`config.mk`:
```
export PLATFORM = asap7
export DESIGN_NAME = evt_inc_flat
export DESIGN_NICKNAME = d
export VERILOG_FILES = /design/src/rtl/evt_inc_pkg.sv /design/src/rtl/evt_inc_if.sv /design/src/rtl/evt_inc_sync_ff.sv /design/src/rtl/evt_inc.sv /design/src/flat_wrapper.sv
export SDC_FILE = /design/constraint.sdc
export NUM_CORES = 1
export LEC_CHECK = 0
export ABC_AREA = 1
export BUFFER_PORTS_ARGS = -buffer_cell BUFx2_ASAP7_75t_R
export CORE_AREA = 2 2 6.1 6.3
export CORNER = TC
export CTS_CLUSTER_SIZE = 24
export DETAILED_ROUTE_END_ITERATION = 7
export DIE_AREA = 0 0 8.1 8.3
export GPL_ROUTABILITY_DRIVEN = 0
export PLACE_DENSITY = 0.57
export SLEW_MARGIN = 10
export SYNTH_ARGS = -nofsm -noshare
export SYNTH_HDL_FRONTEND = slang
export SYNTH_SLANG_ARGS = --single-unit
```
`constraint.sdc`:
```
# times in ps, capacitances in fF
create_clock -name clk -period 264 [get_ports clk]
set_input_delay 39.6 -clock clk [delete_from_list [all_inputs] [get_ports clk]]
set_output_delay 39.6 -clock clk [all_outputs]
set_load 5 [all_outputs]
```
`src/rtl/evt_inc_pkg.sv`:
```
// Shared definitions for the event front-end: counted-edge encodings and
// the helper that decides whether an accepted transition is counted.
package evt_inc_pkg;

    localparam int EDGE_RISE = 0;
    localparam int EDGE_FALL = 1;
    localparam int EDGE_BOTH = 2;

    // new_lvl is the level just accepted, so 1 means a 0->1 transition
    function automatic logic edge_match(input int sel, input logic new_lvl);
        logic hit;
        case (sel)
            EDGE_RISE: hit = new_lvl;
            EDGE_FALL: hit = ~new_lvl;
            default:   hit = 1'b1;
        endcase
        return hit;
    endfunction

endpackage

```
`src/rtl/evt_inc_if.sv`:
```
// Event-side signal bundle: raw event, enable and clear toward the front-end,
// counted pulse and filtered level back out.
interface evt_inc_if;
    logic evt;
    logic en;
    logic clr;
    logic inc;
    logic lvl;

    modport master (output evt, en, clr, input inc, lvl);
    modport slave  (input evt, en, clr, output inc, lvl);
endinterface

```
`src/rtl/evt_inc_sync_ff.sv`:
```
// Reset-to-0 multi-flop synchronizer for a single asynchronous bit.
module evt_inc_sync_ff #(
    parameter int SYNC = 2
) (
    input  logic clk,
    input  logic rst_n,
    input  logic d,
    output logic q
);

    logic [SYNC-1:0] chain_reg;

    always_ff @(posedge clk or negedge rst_n) begin
        if (!rst_n) begin
            chain_reg <= '0;
        end else begin
            chain_reg <= {chain_reg[SYNC-2:0], d};
        end
    end

    assign q = chain_reg[SYNC-1];

endmodule

```
`src/rtl/evt_inc.sv`:
```
// Event front-end: synchronize, glitch-filter, pick the counted edge and
// prescale into one-cycle inc pulses for the downstream counter.
module evt_inc
    import evt_inc_pkg::*;
#(
    parameter int SYNC = 2,
    parameter int FILT = 4,
    parameter int DIV  = 1,
    parameter int EDGE = EDGE_RISE
) (
    input  logic      clk,
    input  logic      rst_n,
    evt_inc_if.slave  bus
);

    localparam int FW = $clog2(FILT + 1);
    localparam int PW = (DIV > 1) ? $clog2(DIV) : 1;
    localparam logic [FW-1:0] FCNT_LAST = FW'(FILT - 1);
    localparam logic [PW-1:0] PCNT_LAST = PW'(DIV - 1);

    logic          s;
    logic          lvl_reg, lvl_next;
    logic [FW-1:0] fcnt_reg, fcnt_next;
    logic [PW-1:0] pcnt_reg, pcnt_next;
    logic          inc_reg, inc_next;
    logic          accept;
    logic          qual;

    evt_inc_sync_ff #(.SYNC(SYNC)) u_sync (
        .clk   (clk),
        .rst_n (rst_n),
        .d     (bus.evt),
        .q     (s)
    );

    // A level is taken only after FILT consecutive cycles of disagreement
    always_comb begin
        lvl_next  = lvl_reg;
        fcnt_next = fcnt_reg;
        accept    = 1'b0;
        if (s == lvl_reg) begin
            fcnt_next = '0;
        end else if (fcnt_reg == FCNT_LAST) begin
            lvl_next  = s;
            fcnt_next = '0;
            accept    = 1'b1;
        end else begin
            fcnt_next = fcnt_reg + 1'b1;
        end
    end

    assign qual = accept && edge_match(EDGE, lvl_next);

    // Clear wins over a coincident edge; disabled edges leave the phase alone
    always_comb begin
        pcnt_next = pcnt_reg;
        inc_next  = 1'b0;
        if (bus.clr) begin
            pcnt_next = '0;
        end else if (qual && bus.en) begin
            if (pcnt_reg == PCNT_LAST) begin
                inc_next  = 1'b1;
                pcnt_next = '0;
            end else begin
                pcnt_next = pcnt_reg + 1'b1;
            end
        end
    end

    always_ff @(posedge clk or negedge rst_n) begin
        if (!rst_n) begin
            lvl_reg  <= 1'b0;
            fcnt_reg <= '0;
            pcnt_reg <= '0;
            inc_reg  <= 1'b0;
        end else begin
            lvl_reg  <= lvl_next;
            fcnt_reg <= fcnt_next;
            pcnt_reg <= pcnt_next;
            inc_reg  <= inc_next;
        end
    end

    assign bus.inc = inc_reg;
    assign bus.lvl = lvl_reg;

endmodule

```
`src/flat_wrapper.sv`:
```
// flat-port wrapper written by rule: the top's interface ports become plain ports
module evt_inc_flat import evt_inc_pkg::*;
#(
    parameter int SYNC = 2,
    parameter int FILT = 4,
    parameter int DIV  = 1,
    parameter int EDGE = EDGE_RISE
)
  (clk, rst_n, bus_evt, bus_en, bus_clr, bus_inc, bus_lvl);
  evt_inc_if bus_i ();
  input  logic clk;
  input  logic rst_n;
  input wire logic [$bits(bus_i.evt)-1:0] bus_evt;
  input wire logic [$bits(bus_i.en)-1:0] bus_en;
  input wire logic [$bits(bus_i.clr)-1:0] bus_clr;
  output wire logic [$bits(bus_i.inc)-1:0] bus_inc;
  output wire logic [$bits(bus_i.lvl)-1:0] bus_lvl;
  assign bus_i.evt = bus_evt;
  assign bus_i.en = bus_en;
  assign bus_i.clr = bus_clr;
  assign bus_inc = bus_i.inc;
  assign bus_lvl = bus_i.lvl;
  evt_inc #(.SYNC(SYNC), .FILT(FILT), .DIV(DIV), .EDGE(EDGE)) u_core (.clk(clk), .rst_n(rst_n), .bus(bus_i));
endmodule
```
==> results of run 1 <==
==> cells by family after synthesis <==
group | synth area share
simple gates | 0.294
xor+xnor | 0.0364
compound gates | 0.0242
flops | 0.552
buf+inv | 0.0848
other cells | 0.00909
==> timing repair <==
| item | 4_1_cts | 5_1_grt |
|---|---|---|
| hold endpoints to repair | 7 | 0 |
| hold buffers | 1 | 0 |
| setup buffers | 0 | 0 |
| endpoints found under the setup margin | 0 | 0 |
==> layout make-up <==
class                   count  area share
clock buffers               4      0.0432
inverters                   8      0.0605
multi-input cells          15       0.253
flip-flops and latches      7       0.393
well taps                  30       0.130
tie cells                   7      0.0454
repair buffers              7      0.0756
==> worst register-to-register path, stage delays in order (launching register included) <==
cell and delay [ps]:
DFFASRHQNx1 76, XNOR2x1 40, NOR3x1 17
==> report_power, final <==
part           total (mW)  internal, mW  switching, mW  leakage [nW]
Clock              0.0267        0.0152         0.0115         0.273
Sequential         0.0423        0.0334        0.00894          1.13
Combinational      0.0365        0.0138         0.0227          2.05
Total               0.106        0.0624         0.0432          3.46
==> layout by cell type (no fill, tap or decap), drive strengths merged <==
| cell | count |
|---|---|
| BUF | 11 |
| INV | 8 |
| DFFASRHQN | 7 |
| TIEHI | 7 |
| NOR2 | 5 |
| NAND2 | 4 |
| NOR3 | 2 |
| XNOR2 | 1 |
| AND2 | 1 |
| NAND3 | 1 |
| OAI21 | 1 |
==> per-layer routing <==
metal / routed length [microns] / global-route usage / part of all wire
M5: 5 / 0.0137 / 0.075
M4: 6 / 0.0126 / 0.090
M7: 0 / 0 / 0
M3: 29 / 0.0227 / 0.43
M6: 0 / 0 / 0
M2: 26 / 0.0276 / 0.39
==> metrics by stage <==
stage / utilization / worst slack, ps / cells
floorplan: - / 114 / 37
global placement: 0.395 / 108 / 73
detailed placement: 0.395 / 106 / 73
CTS: 0.417 / 63.2 / 78
global route: 0.417 / 58.0 / 78
finish: 0.417 / 65.4 / 78
==> path summary, 6_finish.rpt <==
path / startpoint / end / slack (ps)
hold / removal: bus_evt / u_core.u_sync.chain_reg[0] / 4
setup / recovery: u_core.bus.lvl / bus_lvl / 65
max in group asynchronous: rst_n / u_core.bus.inc / 238
hold reg to reg: u_core.u_sync.chain_reg[0] / u_core.u_sync.chain_reg[1] / 47
setup reg to reg: u_core.bus.lvl / u_core.fcnt_reg[2] / 111
min in group asynchronous: rst_n / u_core.fcnt_reg[1] / 12
==> flow_metrics.tcl, run 1 <==
set metrics [dict create \
    leakage_nw 3.46 \
    multi_input_area_sq_um 1.71 \
    syn_inst 31 \
    cts_resized 0 \
    final_antenna_net_count 0 \
    grt_pass1_vias 271 \
    first_pass_iters 2 \
    tightestPinTransition_ps 52.9 \
    placed_cell_area_sq_um 6.39 \
    io_pins 7 \
    synth_top_area_share 0.552 \
    slew_viol_final 0 \
    setup.worst_path.class "reg2out" \
    p_per_area_nw_per_um2 15600 \
    status "finished clean" \
    initial_core_util 0.297 \
    syn_area_sq_um 4.81 \
    drtIter0Drc 20 \
    wl_per_cell_microns 0.859 \
    clk_pin_slew_worst_paths_ps 15 \
    port_buffers 6 \
    ys.flop_type "DFFASRHQNx1" \
    avgSynthCellArea_sq_um 0.155 \
    synth.top_cells.by_count "7 x DFFASRHQNx1, 6 x INVx1, 4 x NAND2x1, 4 x NOR2x1, 2 x NOR3x1" \
    post-route-period-util 0.752 \
    crit_path_cell_trace "INVx4, BUFx2" \
    crit_cells 2 \
    required_ps 224 \
    grt-ovfl-total 0 \
    die_h_microns 8.30 \
    die-area_sq_um 67.2 \
    critPathBufInv 2 \
    hold_ws_ps 3.69 \
    final_nets 54 \
    hold_violations 0 \
    grt_pass1_wl_microns 116 \
    clk_latency_ps 37 \
    fmax_ghz 5.04 \
    final_area_sq_um 6.75 \
    synth_area_leaders "DFFASRHQNx1 55%, NAND2x1 7.3%, NOR2x1 7.3%" \
    largest_reg_flops 3 \
    track_usage 0.0152 \
    maxSlewHeadroom 0.835 \
    cts_tree "done" \
    vias 272 \
    crit_path_end_kind "output pin" \
    seqCellArea_sq_um 2.65 \
    slowest_delay_ps 76 \
    routed_wl_microns 67 \
    crit_slowest_cell "DFFASRHQNx1" \
    drc 0 \
    ys_seq_area_frac 0.552 \
    syn_to_final_growth_pct 40.3 \
    diodes 0 \
    finalSetupTns_ps 0 \
    cp_max_fo 3 \
    yosysUniqueCellTypes 13 \
    clock_sinks 7 \
    rows 15 \
    viasPerCell 3.49 \
    core_sq_um 16.2 \
    dp_hpwl_microns 57.6 \
    synth_seq_cells 7 \
    hold_depth 1 \
    drive_above_1_share 0.313 \
    ir_drop_v 0.00298 \
    yosys.cell_count.top_type "DFFASRHQNx1" \
    period_minus_slack_ps 199 \
    cts_buffers 3 \
    fillers 91 \
    grt_setup_unrepaired "no" \
    die_w_microns 8.10 \
    critPathArrivalTime_ps 159 \
    setup_viol 0 \
    clock_path_buffers 2 \
    clock_skew_ps 1.97 \
    hp-class "in2reg" \
    drv_cap 0 \
    rr_worst_depth 2 \
    cp-start-kind "flip-flop" \
    grt_start_max_net_pins 8 \
    p_total_uw 106 \
    htreeDepth 1 \
    clockRootBuffer "BUFx2" \
    yosysWarnings 1 \
    synth.largest_area_cell "DFFASRHQNx1" \
    synthArstFlopShare 1.00 \
    cp_top_family "flip-flops" \
]
Note: power is estimated with default switching activity, not from simulation.
==> inputs of run 2 (changes only) <==
Settings changed: ABC_AREA 1 to 0, PLACE_DENSITY 0.57 to 0.55.
Clock period 264 ps to 160 ps, I/O delays scaled along.
==> run 2 against run 1 <==
Critical endpoint unchanged. Synthesized cell count is 23% lower. Clock power is 64% higher. Routed wire length is 7.5% lower. Highest routed layer unchanged. Largest power group unchanged. Critical path depth stayed put. Combinational power is 84% higher. Core utilization is 1.8 points lower. The flow now finishes with violations (setup timing). Hold slack better by 1.5 ps. Clock skew hardly changed. Non-clock buffer count is 3 higher. Sequential power is 65% higher.
==> flow_metrics.tcl, run 2 <==
set metrics [dict create \
    status "finished with violations" \
    violations "setup timing" \
    rows 15 \
    dp_hpwl_microns 51.9 \
    required_ps 136 \
    power_frac_seq 0.387 \
    synth_seq_cells 7 \
    p_sw_uw 59.9 \
    fmax_ghz 5.85 \
    grt_start_max_net_pins 8 \
    setup.worst_path.class "reg2out" \
    cp-start-kind "flip-flop" \
    cts_setup_buffers 0 \
    yosys.cell_count.top_type "DFFASRHQNx1" \
    wl_per_cell_microns 0.838 \
    htreeDepth 1 \
    viasPerCell 3.36 \
    clkPwrFrac 0.242 \
    synthArstFlopShare 1.00 \
    synth_top_area_share 0.632 \
    cp_max_fo 3 \
    die_h_microns 8.30 \
    final_area_sq_um 6.46 \
    drv_cap 0 \
    hp-class "in2reg" \
    slew_viol_final 0 \
    synth.top_cells.by_count "7 x DFFASRHQNx1, 4 x INVx1, 2 x AND2x2, 2 x XOR2x2" \
    clockRootBuffer "BUFx2" \
    core_sq_um 16.2 \
    cts_buffers 3 \
    syn_area_sq_um 4.20 \
    layout_commonest_cell "BUFx2" \
    synth.largest_area_cell "DFFASRHQNx1" \
    cts_tree "done" \
    ys_seq_area_frac 0.632 \
    grt_pass1_vias 284 \
    fillers 83 \
    yosysWarnings 1 \
    die-area_sq_um 67.2 \
    post-route-period-util 1.07 \
    syn_to_final_growth_pct 53.8 \
    drtIter0Drc 12 \
    initial_core_util 0.259 \
    syn_inst 24 \
    final_antenna_net_count 0 \
    first_pass_iters 2 \
    avgSynthCellArea_sq_um 0.175 \
    power_frac_comb 0.371 \
    diodes 0 \
    swShare 0.331 \
    period_minus_slack_ps 171 \
    yosysUniqueCellTypes 13 \
    vias 249 \
    p_total_uw 181 \
    grt_setup_unrepaired "yes" \
    synth_area_leaders "DFFASRHQNx1 63%, XOR2x2 7.6%, AND2x2 4.2%" \
    maxSlewHeadroom 0.845 \
    final_nets 50 \
    track_usage 0.0137 \
    ir_drop_v 0.00433 \
    clk_pin_slew_worst_paths_ps 15 \
    drive_above_1_share 0.477 \
    largest_reg_flops 3 \
    leakage_nw 3.73 \
    die_w_microns 8.10 \
    crit_path_end_kind "output pin" \
    placed_cell_area_sq_um 5.86 \
    finalSetupTns_ps -13.6 \
    routed_wl_microns 62 \
    fin_ws_ps -11.0 \
    setup_viol 2 \
    final_core_util 0.399 \
    clock_path_buffers 2 \
    port_buffers 6 \
    grt_pass1_wl_microns 110 \
    clk_latency_ps 37 \
    clock_skew_ps 1.98 \
    io_pins 7 \
    drc 0 \
    critPathArrivalTime_ps 147 \
    p_per_area_nw_per_um2 28000 \
    hold_violations 0 \
    tightestPinTransition_ps 49.5 \
    clock_sinks 7 \
    intPower_uw 121 \
    grt-ovfl-total 0 \
    final_cell_mix "11 x BUFx2, 7 x DFFASRHQNx1, 7 x TIEHIx1" \
    ys.flop_type "DFFASRHQNx1" \
]
[run 2: cell types whose count changed in the layout (fill, tap and decap cells not counted), moves of 2 or more]
cell	change
XOR2x2	+2
NOR3x1	-2
INVx1	-2
NAND2x1	-3
BUFx3	+2
NOR2x1	-3
[run 2: power groups by stage]
stage | Clock [mW] | Sequential, mW | Combinational [mW]
final | 0.0438 | 0.0700 | 0.0671
after global routing | 0.0470 | 0.0709 | 0.0705
after CTS | 0.0445 | 0.0701 | 0.0676
after detailed placement | 0 | 0.0710 | 0.0602
after global placement | 0 | 0.0710 | 0.0600
after floorplan | 0 | 0.0706 | 0.0445
[run 2: what timing repair did]
action	in CTS	in global routing
endpoints found under the hold margin	8	0
hold buffers	3	0
endpoints found under the setup margin	2	4
resized for setup	3	1
[run 2: routing by layer]
metal  global-route usage  up-vias  wire length, microns
M7                      0        -                     0
M6                      0        0                     0
M5                 0.0106        0                     4
M4                 0.0126        3                     8
M3                 0.0232        9                    27
M2                 0.0224      133                    22
M1                      -      104                     -
[run 2: path summary, 6_finish.rpt]
kind / start / endpoint / slack (ps) / cells past startpoint
setup / recovery: u_core.bus.lvl / bus_lvl / -11 / 2
hold / removal: bus_evt / u_core.u_sync.chain_reg[0] / 5 / 2
setup reg to reg: u_core.bus.lvl / u_core.fcnt_reg[2] / -3 / 2
hold reg to reg: u_core.u_sync.chain_reg[0] / u_core.u_sync.chain_reg[1] / 48 / 1
max in group asynchronous: rst_n / u_core.fcnt_reg[0] / 133 / 3
min in group asynchronous: rst_n / u_core.u_sync.chain_reg[0] / 12 / 3
[run 2: cell families (layout without fill, tap and decap cells)]
| family | Yosys count | in the layout | synth area share |
|---|---|---|---|
| AOI/OAI and AO/OA | 2 | 2 | 0.0556 |
| DFF | 7 | 7 | 0.632 |
| other | 1 | 7 | 0.0104 |
| and+or+nand+nor | 7 | 7 | 0.163 |
| buffers and inverters | 5 | 19 | 0.0625 |
| xor gates and xnor gates | 2 | 2 | 0.0764 |
[run 2: metrics by stage]
stage               hold slack, ps  cells  setup slack (ps)
floorplan                     2.84     30             -6.25
global placement              23.2     67            -0.870
detailed placement            23.1     67             -2.11
CTS                           4.06     74             -11.7
global route                  3.90     74             -14.9
finish                        5.14     74             -11.0
[run 2: layout make-up]
type                       instances  area (sq um)  area share
sequential                         7          2.65       0.411
clock buffer                       4         0.292      0.0451
tap                               30         0.875       0.135
inverter                           5         0.262      0.0406
multi-input combinational         11          1.24       0.192
timing repair buffer              10         0.831       0.129
tie                                7         0.306      0.0474
[run 2: worst max-delay path, cell delays in order (launching register included)]
cell and delay, ps:
DFFASRHQNx1 76, INVx4 14, BUFx6f 20
==> inputs of run 3 (changes only) <==
Settings changed: SYNTH_HIERARCHICAL from default to 1, SYNTH_MINIMUM_KEEP_SIZE from default to 0.
==> run 3 against run 2 <==
The run still ends with setup timing unresolved. Core utilization rose by 0.72 points. Fmax up 5.3%. Critical path depth unchanged. Clock skew grew 0.63 ps. Critical path type unchanged. Critical endpoint unchanged. Largest power group is now combinational cells.
==> flow_metrics.tcl, run 3 <==
set metrics [dict create \
    status "finished with violations" \
    violations "setup timing" \
    critPathArrivalTime_ps 138 \
    clock_path_buffers 2 \
    die_h_microns 8.30 \
    final_cells 76 \
    yosysWarnings 34 \
    r2r_end "u_core/fcnt_reg[2]" \
    synthArstFlopShare 1.00 \
    synth.largest_area_cell "DFFASRHQNx1" \
    viasPerCell 3.53 \
    die-area_sq_um 67.2 \
    synth_top_area_share 0.621 \
    wl_m3_microns 25 \
    hp-class "in2reg" \
    clockRootBuffer "BUFx2" \
    setup_viol 3 \
    hold_depth 2 \
    period_minus_slack_ps 162 \
    port_buffers 6 \
    dp_hpwl_microns 53.1 \
    htreeDepth 1 \
    ys.flop_type "DFFASRHQNx1" \
    diodes 0 \
    setup.worst_path.class "reg2out" \
    vias 268 \
    final_nets 52 \
    grt_start_max_net_pins 8 \
    syn_to_final_growth_pct 53.9 \
    p_per_area_nw_per_um2 28300 \
    clk_pin_slew_worst_paths_ps 16 \
    wl_per_cell_microns 0.855 \
    clk_latency_ps 37 \
    die_w_microns 8.10 \
    fmax_ghz 6.16 \
    intPower_uw 127 \
    leakage_nw 3.90 \
    slew_viol_final 0 \
    avgSynthCellArea_sq_um 0.164 \
    drv_cap 0 \
    clkPwrFrac 0.236 \
    drc 0 \
    cp_max_fo 2 \
    rr_worst_depth 3 \
    clock_sinks 7 \
    dr.max_layer_used "M5" \
    synth_seq_cells 7 \
    track_usage 0.0146 \
    multi_input_area_sq_um 1.20 \
    post-route-period-util 1.01 \
    synth_area_leaders "DFFASRHQNx1 62%, AND2x2 6.1%, XNOR2x1 4.1%" \
    io_pins 7 \
    cp-start-kind "flip-flop" \
    syn_area_sq_um 4.27 \
    final_antenna_net_count 0 \
    yosys.cell_count.top_type "DFFASRHQNx1" \
    swShare 0.319 \
    rows 15 \
    ir_drop_v 0.00753 \
    p_sw_uw 59.3 \
    yosysUniqueCellTypes 14 \
    wirelength_m2_microns 27 \
    power_frac_seq 0.367 \
    hold_violations 0 \
    final_cell_mix "11 x BUFx2, 7 x DFFASRHQNx1, 7 x TIEHIx1" \
    core_sq_um 16.2 \
    grt_setup_unrepaired "yes" \
    required_ps 136 \
    synth.top_cells.by_count "7 x DFFASRHQNx1, 3 x AND2x2, 3 x INVx1" \
    routed_wl_microns 65 \
    drtIter0Drc 13 \
    fin_ws_ps -2.30 \
    layout_commonest_cell "BUFx2" \
    place_ws_ps 6.10 \
    hold_start "bus_evt" \
    seqCellArea_sq_um 2.65 \
    first_pass_iters 2 \
    maxSlewHeadroom 0.847 \
    grt_pass1_vias 260 \
    dp_cells 67 \
    power_frac_comb 0.397 \
    ys_seq_area_frac 0.621 \
    tightestPinTransition_ps 49.1 \
    largest_reg_flops 3 \
    clock_skew_ps 2.60 \
    r2r-start "u_core/bus.lvl" \
    grt-ovfl-total 0 \
    cts_buffers 3 \
    hold_end "u_core/u_sync/chain_reg[0]" \
    m4_length_microns 10 \
    r2r_slack_ps -0.3 \
    syn_inst 26 \
    grt_pass1_wl_microns 115 \
    crit_path_end_kind "output pin" \
    drive_above_1_share 0.522 \
    initial_core_util 0.264 \
    fillers 100 \
    cts_tree "done" \
]
==> run 3: cell families after synthesis <==
| family | after synthesis | synth area share |
|---|---|---|
| compound gates | 2 | 0.0478 |
| simple gates | 7 | 0.154 |
| xor+xnor | 2 | 0.0785 |
| flops | 7 | 0.621 |
| other cells | 2 | 0.0205 |
| buf+inv | 6 | 0.0785 |
==> run 3: how the worst max path moves through the flow <==
| stage | to | start |
|---|---|---|
| 2_1_floorplan | u_core/bus.lvl | u_core/bus.lvl |
| 3_3_place_gp | u_core/bus.inc | u_core/u_sync/chain_reg[1] |
| 5_1_grt | bus_lvl | u_core/bus.lvl |
| 6_report | bus_lvl | u_core/bus.lvl |
| 4_1_cts | bus_lvl | u_core/bus.lvl |
| 3_5_place_dp | u_core/bus.inc | u_core/u_sync/chain_reg[1] |
==> run 3: metrics by stage <==
| step | hold slack (ps) | cell area [sq um] | TNS [ps] | util | power (mW) |
|---|---|---|---|---|---|
| 6_report | 5.87 | 6.58 | -2.71 | 0.406 | 0.186 |
| 4_1_cts | 4.85 | 6.56 | -3.30 | 0.405 | 0.187 |
| 5_1_grt | 3.84 | 6.58 | -19.7 | 0.406 | 0.194 |
| 3_3_place_gp | 23.3 | 5.80 | 0 | 0.359 | 0.126 |
| 3_5_place_dp | 23.4 | 5.80 | 0 | 0.359 | 0.126 |
| 2_1_floorplan | 2.84 | 4.49 | 0 | - | 0.115 |
==> run 3: worst max-delay path, cell delays in order, from the launching register on <==
cell and delay [ps]:
DFFASRHQNx1 65, INVx2 15, BUFx6f 20
==> run 3: timing repair <==
action	CTS	global route
setup endpoints to repair	1	5
hold buffers	3	0
endpoints found under the hold margin	8	0
gates cloned	0	0
pin swaps	1	1
gates resized for setup	3	1
setup buffers	2	0
==> run 3: final cells by class <==
type | count | share of cell area
Clock buffer | 4 | 0.0443
Inverter | 6 | 0.0510
Timing Repair Buffer | 11 | 0.140
Multi-Input combinational cell | 11 | 0.182
Sequential cell | 7 | 0.404
Tap cell | 30 | 0.133
Tie cell | 7 | 0.0466
==> run 3: layer usage <==
metal / vias up / global-route usage
M2: 144 / 0.0291
M4: 3 / 0.0204
M3: 12 / 0.0209
M1: 109 / -
M5: 0 / 0.00311
M7: - / 0
M6: 0 / 0
==> run 3: power groups by stage <==
stage                     sequential (mW)  combinational (mW)  clock (mW)
after global placement             0.0719              0.0537           0
after CTS                          0.0686              0.0744      0.0442
after detailed placement           0.0720              0.0539           0
after global routing               0.0699              0.0774      0.0465
after floorplan                    0.0703              0.0448           0
final                              0.0684              0.0739      0.0439
